### src/rtl/h_code_pkg.sv
// Shared constants and helpers for the Hamming SECDED decoder: code-size
// derivation, data-bit placement and the decode status type.
package h_code_pkg;

  // Widest codeword any legal DATA_W can produce fits in this many bits.
  localparam int unsigned MAX_CW_W = 128;

  typedef enum logic [1:0] {
    CLEAN = 2'd0,
    CORR  = 2'd1,
    DET   = 2'd2
  } dec_status_e;

  // Smallest r with 2^r >= data_w + r + 1.
  function automatic int unsigned calc_r(int unsigned data_w);
    int unsigned r;
    r = 1;
    while ((32'd1 << r) < (data_w + r + 1)) r++;
    return r;
  endfunction

  function automatic int unsigned calc_cw_w(int unsigned data_w);
    return data_w + calc_r(data_w) + 1;
  endfunction

  // Codeword position of data bit idx: positions 3,5,6,7,9,... (non powers of two).
  function automatic int unsigned data_pos(int unsigned idx);
    int unsigned pos;
    int unsigned cnt;
    pos = 0;
    cnt = 0;
    for (int unsigned p = 3; p < MAX_CW_W; p++) begin
      if ((p & (p - 1)) != 0) begin
        if (cnt == idx) pos = p;
        cnt++;
      end
    end
    return pos;
  endfunction

  // Positions 1..MAX_CW_W-1 whose index has bit k set; bit 0 never participates.
  function automatic logic [MAX_CW_W-1:0] syn_mask(int unsigned k);
    logic [MAX_CW_W-1:0] m;
    m = '0;
    for (int p = 1; p < MAX_CW_W; p++) m[p] = p[k];
    return m;
  endfunction

endpackage

### src/rtl/h_syndrome_calc.sv
// Combinational syndrome and overall-parity calculation for a SECDED codeword.
module h_syndrome_calc
  import h_code_pkg::*;
#(
  parameter int unsigned DATA_W = 32,
  localparam int unsigned R     = calc_r(DATA_W),
  localparam int unsigned CW_W  = calc_cw_w(DATA_W)
) (
  input  logic [CW_W-1:0] cw,
  output logic [R-1:0]    syn,
  output logic            par
);

  // Syndrome bit k is the parity of every position whose index has bit k set.
  for (genvar k = 0; k < R; k++) begin : g_syn
    localparam logic [MAX_CW_W-1:0] Mask = syn_mask(k);
    assign syn[k] = ^(cw & Mask[CW_W-1:0]);
  end

  assign par = ^cw;

endmodule

### src/rtl/h_decoder_secded_pipe.sv
// Two-stage pipelined Hamming SECDED decoder with valid/ready handshakes.
// Stage 1 holds the codeword with its syndrome, stage 2 the corrected data.
// Optional error counters are built when H_DEC_ERR_COUNT_EN is defined.
module h_decoder_secded_pipe
  import h_code_pkg::*;
#(
  parameter int unsigned DATA_W = 32,
  parameter int unsigned CNT_W  = 16,
  localparam int unsigned R     = calc_r(DATA_W),
  localparam int unsigned CW_W  = calc_cw_w(DATA_W)
) (
  input  logic              i_Clk,
  input  logic              i_Rst_n,
  input  logic [CW_W-1:0]   i_CodeWord,
  input  logic              i_Valid,
  output logic              o_Ready,
  output logic [DATA_W-1:0] o_DecodWord,
  output logic              o_ErrorC,
  output logic              o_ErrorD,
  output logic              o_Valid,
  input  logic              i_Ready,
  input  logic              i_CntClr,
  output logic [CNT_W-1:0]  o_CorrCnt,
  output logic [CNT_W-1:0]  o_DetCnt
);

  logic [R-1:0]      syn_in;
  logic              par_in;
  logic              s1_valid_q, s2_valid_q;
  logic [CW_W-1:0]   s1_cw_q;
  logic [R-1:0]      s1_syn_q;
  logic              s1_par_q;
  logic [DATA_W-1:0] s2_data_q;
  logic              s2_c_q, s2_d_q;
  logic              s1_free, s2_free;
  dec_status_e       dec_st;
  logic [CW_W-1:0]   corr_cw;
  logic [DATA_W-1:0] dec_data;
  logic              unused_corr_cw;

  h_syndrome_calc #(
    .DATA_W (DATA_W)
  ) u_syndrome (
    .cw  (i_CodeWord),
    .syn (syn_in),
    .par (par_in)
  );

  // A stage may load when empty or when its word leaves in the same cycle.
  assign s2_free = !s2_valid_q || i_Ready;
  assign s1_free = !s1_valid_q || s2_free;
  assign o_Ready = s1_free;

  // Stage 1: capture codeword with its syndrome and overall parity.
  always_ff @(posedge i_Clk or negedge i_Rst_n) begin
    if (!i_Rst_n) begin
      s1_valid_q <= 1'b0;
      s1_cw_q    <= '0;
      s1_syn_q   <= '0;
      s1_par_q   <= 1'b0;
    end else if (s1_free) begin
      s1_valid_q <= i_Valid;
      if (i_Valid) begin
        s1_cw_q  <= i_CodeWord;
        s1_syn_q <= syn_in;
        s1_par_q <= par_in;
      end
    end
  end

  // Classify the stage-1 word and flip the erroneous bit when correctable.
  always_comb begin
    dec_st  = CLEAN;
    corr_cw = s1_cw_q;
    if (s1_par_q) begin
      if (32'(s1_syn_q) < CW_W) begin
        corr_cw = s1_cw_q ^ (CW_W'(1) << s1_syn_q);
        dec_st  = CORR;
      end else begin
        dec_st = DET;
      end
    end else if (s1_syn_q != '0) begin
      dec_st = DET;
    end
  end

  for (genvar i = 0; i < DATA_W; i++) begin : g_extract
    localparam int unsigned Pos = data_pos(i);
    assign dec_data[i] = corr_cw[Pos];
  end

  // Parity positions are not part of the data word.
  assign unused_corr_cw = ^corr_cw;

  // Stage 2: register corrected data and flags; holds while stalled.
  always_ff @(posedge i_Clk or negedge i_Rst_n) begin
    if (!i_Rst_n) begin
      s2_valid_q <= 1'b0;
      s2_data_q  <= '0;
      s2_c_q     <= 1'b0;
      s2_d_q     <= 1'b0;
    end else if (s2_free) begin
      s2_valid_q <= s1_valid_q;
      if (s1_valid_q) begin
        s2_data_q <= dec_data;
        s2_c_q    <= (dec_st == CORR);
        s2_d_q    <= (dec_st == DET);
      end
    end
  end

  assign o_Valid     = s2_valid_q;
  assign o_DecodWord = s2_data_q;
  assign o_ErrorC    = s2_c_q;
  assign o_ErrorD    = s2_d_q;

`ifdef H_DEC_ERR_COUNT_EN
  localparam logic [CNT_W-1:0] CntMax = '1;
  logic             out_hs;
  logic [CNT_W-1:0] corr_cnt_q, det_cnt_q;

  assign out_hs = s2_valid_q && i_Ready;

  // Saturating counters, one step per delivered word; clear wins over increment.
  always_ff @(posedge i_Clk or negedge i_Rst_n) begin
    if (!i_Rst_n) begin
      corr_cnt_q <= '0;
      det_cnt_q  <= '0;
    end else if (i_CntClr) begin
      corr_cnt_q <= '0;
      det_cnt_q  <= '0;
    end else if (out_hs) begin
      if (s2_c_q && (corr_cnt_q != CntMax)) corr_cnt_q <= corr_cnt_q + CNT_W'(1);
      if (s2_d_q && (det_cnt_q != CntMax))  det_cnt_q  <= det_cnt_q + CNT_W'(1);
    end
  end

  assign o_CorrCnt = corr_cnt_q;
  assign o_DetCnt  = det_cnt_q;
`else
  logic unused_cnt_clr;
  assign unused_cnt_clr = i_CntClr;
  assign o_CorrCnt      = '0;
  assign o_DetCnt       = '0;
`endif

endmodule

### config.mk
export PLATFORM = ihp-sg13g2
export DESIGN_NAME = h_decoder_secded_pipe
export DESIGN_NICKNAME = d
export VERILOG_FILES = /design/src/rtl/h_code_pkg.sv /design/src/rtl/h_syndrome_calc.sv /design/src/rtl/h_decoder_secded_pipe.sv
export SDC_FILE = /design/constraint.sdc
export NUM_CORES = 1
export LEC_CHECK = 0
export BUFFER_PORTS_ARGS = -buffer_cell sg13g2_buf_1
export CORE_ASPECT_RATIO = 1.5
export CORE_MARGIN = 20
export CORE_UTILIZATION = 47
export CTS_CLUSTER_DIAMETER = 30
export CTS_CLUSTER_SIZE = 7
export DETAILED_ROUTE_END_ITERATION = 12
export MAX_ROUTING_LAYER = Metal4
export PLACE_DENSITY = 0.72
export SYNTH_ARGS = -nofsm -noshare
export SYNTH_HDL_FRONTEND = slang
export SYNTH_SLANG_ARGS = --single-unit
### constraint.sdc
create_clock -name i_Clk -period 1.3 [get_ports i_Clk]
set_input_delay 0.13 -clock i_Clk [delete_from_list [all_inputs] [get_ports i_Clk]]
set_output_delay 0.13 -clock i_Clk [all_outputs]
set_load 0.005 [all_outputs]
==> results of run 1 <==
[area by class of cell]
type | instances | area [µm²]
flip-flops and latches | 75 | 3670
repair buffers | 126 | 1010
clock inverters | 5 | 27.2
clock buffers | 17 | 749
fillers | 779 | 6010
multi-input cells | 278 | 3280
inverters | 2 | 10.9
tie cells | 32 | 232
[repair_timing]
item / CTS / global route
hold buffers: 1 / 0
hold endpoints to repair: 1 / 0
setup buffers: 0 / 0
[routing by layer]
layer	wire, µm	up-vias	GRT usage (%)
Metal1	-	1575	-
Metal5	0	-	-
Metal2	7610	1239	18.9
Metal4	325	0	0.238
Metal3	5910	38	10.4
[cells in the final DEF (no fill, tap or decap)]
cell type and n:
nand3b_1 3, buf_16 16, o21ai_1 39, inv_1 7, nand3_1 5, a221oi_1 1, nor2_1 14, nand2_1 54
buf_1 110, a21o_1 1, xnor2_1 84, or3_1 1, buf_2 10, buf_8 5, tielo 32, mux2_2 1
nor3_1 13, buf_4 1, dlygate4sd3_1 1, dfrbpq_1 75, mux2_1 32, nand2b_1 3, xor2_1 19, nor2b_1 8
[state kept, by name (all words and copies together), names as in the netlist]
name / count
o_ErrorC: 1
s1_cw_q: 32
o_Valid: 1
o_DecodWord: 32
s1_par_q: 1
o_ErrorD: 1
s1_syn_q: 6
s1_valid_q: 1
[power by group through the flow]
stage / clock (mW) / combinational, mW / sequential, mW
floorplan: 0 / 1.05 / 3.93
global placement: 0 / 1.43 / 4.01
detailed placement: 0 / 1.46 / 4.03
CTS: 2.59 / 1.47 / 4.01
global route: 2.67 / 1.63 / 4.06
finish: 2.56 / 1.46 / 4.00
[per-stage QoR]
| stage | worst slack (ns) | cells |
|---|---|---|
| global route | 0.0475 | 535 |
| floorplan | 0.257 | 442 |
| detailed placement | 0.0587 | 512 |
| CTS | 0.154 | 535 |
| global placement | 0.0885 | 512 |
| finish | 0.145 | 535 |
[worst min-delay path by stage]
stage                                        endpoint                   startpoint
final                         s1_cw_q[20]$_DFFE_PN0P_               i_CodeWord[20]
after CTS                     s1_cw_q[12]$_DFFE_PN0P_               i_CodeWord[12]
after global routing          s1_cw_q[20]$_DFFE_PN0P_               i_CodeWord[20]
after global placement    o_DecodWord[21]$_DFFE_PN0P_  o_DecodWord[21]$_DFFE_PN0P_
after detailed placement  o_DecodWord[15]$_DFFE_PN0P_  o_DecodWord[15]$_DFFE_PN0P_
after floorplan            o_DecodWord[0]$_DFFE_PN0P_                      i_Rst_n
[kinds of logic after synthesis]
group	after synthesis	share of synthesized area, %
mux	33	8.13
compound gates	41	5.16
xor+xnor	103	20.2
simple gates	101	10.9
buf+inv	57	5.68
other cells	1	0.0983
flops	75	49.8
==> flow_summary_export.csv, run 1 <==
group,metric,value,unit
worst_setup_path,path_common_cell,"nor2b_1",
timing,fmax,866,MHz
cells_and_area,fin_nets,576,
floorplanning,die_y,194,µm
worst_setup_path,r2r_cells,6,
synth,synth_area_leaders,"dfrbpq_1 50%, xnor2_1 17%, mux2_1 7.9%",
power,combPwrFrac,18.2,%
worst_setup_path,critPathLaunch,"s1_par_q$_DFFE_PN0P_",
routing,antenna_left,0,
clock_tree,cts_made_buffers,17,
worst_setup_path,crit_cells,6,
placed_design,port_buffers,78,
synth,netlist_area,0.00738,mm²
floorplanning,rows,39,
floorplanning,dieArea,0.0275,mm²
cells_and_area,utilization,59.9,%
grt,grt_max_degree,17,
timing,min_period,1.15,ns
timing,rsz0062_at_grt,"no",
worst_setup_path,startpoint_type,"flop",
power,seq_power_share,49.9,%
cells_and_area,area_delta_synth_final,21.8,%
clock_tree,cts_sinks,75,
power,pwr-share-clk,32.0,%
placed_design,hpwl,12000,µm
synth,synth_top_cell_by_area,"dfrbpq_1",
cells_and_area,antenna_cells,0,
synth,syn_inst,411,
timing,finalSetupTns,0,ns
cells_and_area,post_route_cells_drive_above_1_share,6.17,%
worst_setup_path,critPathMaxFanout,5,
clock_tree,cts_buffer_depth,2,
worst_setup_path,cp_top_family,"simple AND/OR/NAND/NOR gates",
cells_and_area,fin_area,0.00899,mm²
worst_setup_path,cp.required,1.47,ns
hold_path,worstHoldPathType,"input port to flop",
clock_tree,cts_resized,0,
status,violations,"max-fanout violations",
placed_design,placed_cell_area,0.00820,mm²
power,p_switching,1.71,mW
synth,synth.most_common_cell,"xnor2_1",
synth,yosys.area.top_type_share,49.8,%
clock_tree,clk_pin_slew,0.03,ns
timing,setup_viol,0,
grt,grt_pass1_wl,21100,µm
routing,post_drt_wl_per_cell,25.9,µm
clock_tree,clockRootBuffer,"buf_8",
floorplanning,tapCellCount,0,
worst_setup_path,reg2reg_from,"s1_par_q$_DFFE_PN0P_",
worst_setup_path,critical_path_arrival,1.33,ns
routing,drt-vias-per-instance,5.33,
worst_setup_path,critPathMaxStageDelay,0.22,ns
synth,synth_warnings,1,
timing,finalMaxSlewViolations,0,
power,power_density,892,mW/mm²
worst_setup_path,reg2reg_to,"o_DecodWord[7]$_DFFE_PN0P_",
clock_tree,cts_tree,"done",
synth,synth.distinct_cells,20,
placed_design,place_congestion,0.710,
worst_setup_path,cpMaxStageDelayCell,"dfrbpq_1",
worst_setup_path,worstSetupPathType,"flop to flop",
synth,synth_seq_cells,75,
power,worst_ir_drop_vdd,7.81,mV
synth,ys.flop_type,"dfrbpq_1",
timing,post-route-period-util,88.8,%
grt,grt_antenna_before_repair,0,
power,p_int,6.31,mW
worst_setup_path,end_kind,"flop",
worst_setup_path,cp_num_buf_inv,0,
synth,synthTopCellsByCount,"84 x xnor2_1, 75 x dfrbpq_1, 54 x nand2_1",
synth,avgSynthCellArea,18.0,µm²
clock_tree,cts_max_level,4,
floorplanning,ios,112,
routing,drcViolationCount,0,
timing,maxSlewHeadroom,89.2,%
timing,hold_viol,0,
grt,grt_usage,9.90,%
status,outcome,"finished with violations",
timing,holdWs,0.0479,ns
worst_setup_path,crit_chain,"nor2b_1 -> nor2b_1 -> nand2_1 -> nor2_1 -> xnor2_1 -> o21ai_1",
timing,drv_fanout,1,
worst_setup_path,reg2reg_slack,0.15,ns
flow_run,maxCapViolCount,0,
floorplanning,die_w,142,µm
worst_setup_path,critical_path.endpoint,"o_DecodWord[7]$_DFFE_PN0P_",
floorplanning,core,0.0150,mm²
hold_path,min_path_cells,2,
grt,grt_pass1_vias,3059,
power,swShare,21.4,%
routing,drt-initial-drc-count,104,
routing,firstDrtPassIters,4,
floorplanning,start_util,49.2,%
grt,overflow,0,
timing,finalClockSkew,0.00564,ns
clock_tree,insertion_delay,0.29,ns
routing,vias,2852,
synth,ys_seq_area_share,49.8,%
power,leakagePower,438,nW
power,p_total,8.02,mW
routing,drt-total-wl,13800,µm
timing,tightest_slew,0.271,ns
No activity file was read; power rests on OpenSTA's default activity.
==> run 2: changes to the inputs <==
--- a/config.mk
+++ b/config.mk
@@ -14,6 +14,8 @@
 export DETAILED_ROUTE_END_ITERATION = 12
 export MAX_ROUTING_LAYER = Metal4
 export PLACE_DENSITY = 0.72
+export REMOVE_ABC_BUFFERS = 1
+export SETUP_SLACK_MARGIN = 0.3
 export SYNTH_ARGS = -nofsm -noshare
 export SYNTH_HDL_FRONTEND = slang
 export SYNTH_SLANG_ARGS = --single-unit
==> run 2 against run 1 <==
Effect of this change: the run still ends with max-fanout violations unresolved; combinational power increased by 29%; power increased by 5.8%; non-clock buffer count increased by 33; critical path depth increased by 1; clock skew increased by 0.0013 ns; worst hold slack got worse by 0.025 ns; clock power about the same; critical path type unchanged; largest cell class unchanged.
==> flow_summary_export.csv, run 2 (same netlist as run 1, synthesis figures left out) <==
group,metric,value,unit
worst_setup_path,worstSetupPathType,"flop to flop",
floorplanning,core,0.0150,mm²
routing,drt-metal2-wl,8840,µm
cells_and_area,mostFrequentLayoutCells,"132 x buf_1, 84 x xnor2_1, 66 x dfrbpq_1",
timing,drv_fanout,1,
timing,maxSlewHeadroom,90.4,%
floorplanning,ios,112,
routing,post_drt_wl_per_cell,27.0,µm
grt,grt_max_degree,17,
floorplanning,die_y,194,µm
worst_setup_path,critPathMaxStageDelay,0.20,ns
grt,grt_usage,10.5,%
worst_setup_path,reg2reg_to,"o_DecodWord[10]$_DFFE_PN0P_",
timing,hold_viol,0,
placed_design,placed_cell_area,0.00824,mm²
power,power_density,892,mW/mm²
placed_design,pre_cts_slack,0.00553,ns
power,p_total,8.49,mW
routing,vias,3116,
status,violations,"max-fanout violations",
worst_setup_path,reg2reg_from,"s1_par_q$_DFFE_PN0P_",
worst_setup_path,reg2reg_slack,0.25,ns
hold_path,holdCritStartpoint,"i_Valid",
timing,holdWs,0.0226,ns
worst_setup_path,cp.required,1.46,ns
hold_path,worstHoldPathType,"input port to flop",
routing,wl_metal4,372,µm
placed_design,place_congestion,0.630,
hold_path,min_path_cells,2,
worst_setup_path,critical_path_arrival,1.21,ns
worst_setup_path,r2r_cells,7,
floorplanning,rows,39,
clock_tree,insertion_delay,0.29,ns
worst_setup_path,critPathMaxFanout,4,
worst_setup_path,cp_num_buf_inv,1,
timing,rsz0062_at_grt,"yes",
clock_tree,cts_made_buffers,17,
timing,fmax,948,MHz
worst_setup_path,end_kind,"flop",
flow_run,maxCapViolCount,0,
routing,drt-total-wl,15400,µm
placed_design,hpwl,12200,µm
clock_tree,clockRootBuffer,"buf_8",
grt,grt_pass1_wl,22000,µm
cells_and_area,fin_area,0.00952,mm²
worst_setup_path,cp_top_family,"simple AND/OR/NAND/NOR gates",
routing,drt-vias-per-instance,5.49,
timing,tightest_slew,0.241,ns
worst_setup_path,crit_chain,"nor2b_2 -> nor2b_2 -> nand2_2 -> buf_1 -> nor2_2 -> xnor2_1 -> o21ai_1",
clock_tree,cts_buffer_depth,2,
clock_tree,cts_tree,"done",
timing,worst_slack,0.245,ns
clock_tree,cts_max_level,4,
floorplanning,tapCellCount,0,
cells_and_area,regArea,0.00369,mm²
grt,overflow,0,
routing,antenna_left,0,
worst_setup_path,cpMaxStageDelayCell,"dfrbpq_2",
clock_tree,cts_sinks,75,
timing,setup_viol,0,
clock_tree,postCtsHoldBufs,0,
cells_and_area,antenna_cells,0,
cells_and_area,fin_nets,609,
floorplanning,die_w,142,µm
cells_and_area,layout_commonest_cell,"buf_1",
cells_and_area,nFillCells,722,
power,leakagePower,415,nW
timing,finalMaxSlewViolations,0,
timing,min_period,1.05,ns
worst_setup_path,startpoint_type,"flop",
floorplanning,dieArea,0.0275,mm²
worst_setup_path,path_common_cell,"nor2b_2",
cells_and_area,multiInputGateArea,0.00344,mm²
clock_tree,clk_pin_slew,0.03,ns
power,worst_ir_drop_vdd,14.1,mV
timing,finalSetupTns,0,ns
routing,drt-initial-drc-count,137,
cells_and_area,area_delta_synth_final,28.9,%
routing,drcViolationCount,0,
placed_design,port_buffers,78,
cells_and_area,post_route_cells_drive_above_1_share,16.4,%
floorplanning,start_util,49.2,%
hold_path,min_to,"s1_valid_q$_DFFE_PN0P_",
grt,grt_antenna_before_repair,0,
grt,grt_pass1_vias,3284,
timing,finalClockSkew,0.00689,ns
routing,firstDrtPassIters,4,
routing,wl_metal3,6140,µm
timing,post-route-period-util,81.1,%
worst_setup_path,critPathLaunch,"s1_par_q$_DFFE_PN0P_",
status,outcome,"finished with violations",
==> run 2: cell count changes in the layout (fill, tap and decap cells not counted), moves of 9 or more <==
cell / delta
nor2_1: -12
buf_1: +22
dfrbpq_2: +9
nand2_1: -11
nor2_2: +12
dfrbpq_1: -9
nand2_2: +11
==> run 2: worst max path at each step <==
stage	to	slack (ns)	cells past startpoint
2_1_floorplan	o_ErrorD$_DFFE_PN0P_	-0.30	4
3_3_place_gp	s1_par_q$_DFFE_PN0P_	0.08	8
3_5_place_dp	s1_par_q$_DFFE_PN0P_	0.006	7
4_1_cts	o_DecodWord[8]$_DFFE_PN0P_	0.26	6
5_1_grt	o_DecodWord[22]$_DFFE_PN0P_	0.19	8
6_report	o_DecodWord[10]$_DFFE_PN0P_	0.25	7
==> run 2: timing repair <==
| action | in CTS | in global routing |
|---|---|---|
| setup endpoints to repair | 60 | 49 |
| gates resized for setup | 27 | 35 |
| endpoints found under the hold margin | 0 | 0 |
| pin swaps | 3 | 27 |
| setup buffers | 7 | 25 |
==> run 2: metrics by stage <==
stage,utilization [%],cells
global placement,55.0,514
global route,63.5,568
finish,63.5,568
CTS,61.1,543
detailed placement,55.0,514
floorplan,-,387
==> run 2: power breakdown <==
group / internal [mW] / switching, mW / total, mW
combinational: 0.903 / 0.974 / 1.88
sequential: 3.78 / 0.237 / 4.02
clock: 1.85 / 0.744 / 2.59
total: 6.53 / 1.96 / 8.49
==> run 2: cell type report <==
class                      count  share of cell area (%)
clock inverter                 5                   0.286
sequential                    75                    38.8
multi-input combinational    278                    36.2
timing repair buffer         159                    14.3
clock buffer                  17                    7.87
inverter                       2                   0.152
tie                           32                    2.44
==> run 2: metal layers <==
metal   global-route usage, %  vias up  share of wire, %
Metal1                      -     1639                 -
Metal2                   20.2     1427                58
Metal3                   11.0       50                40
Metal5                      -        -                 0
Metal4                  0.187        0               2.4
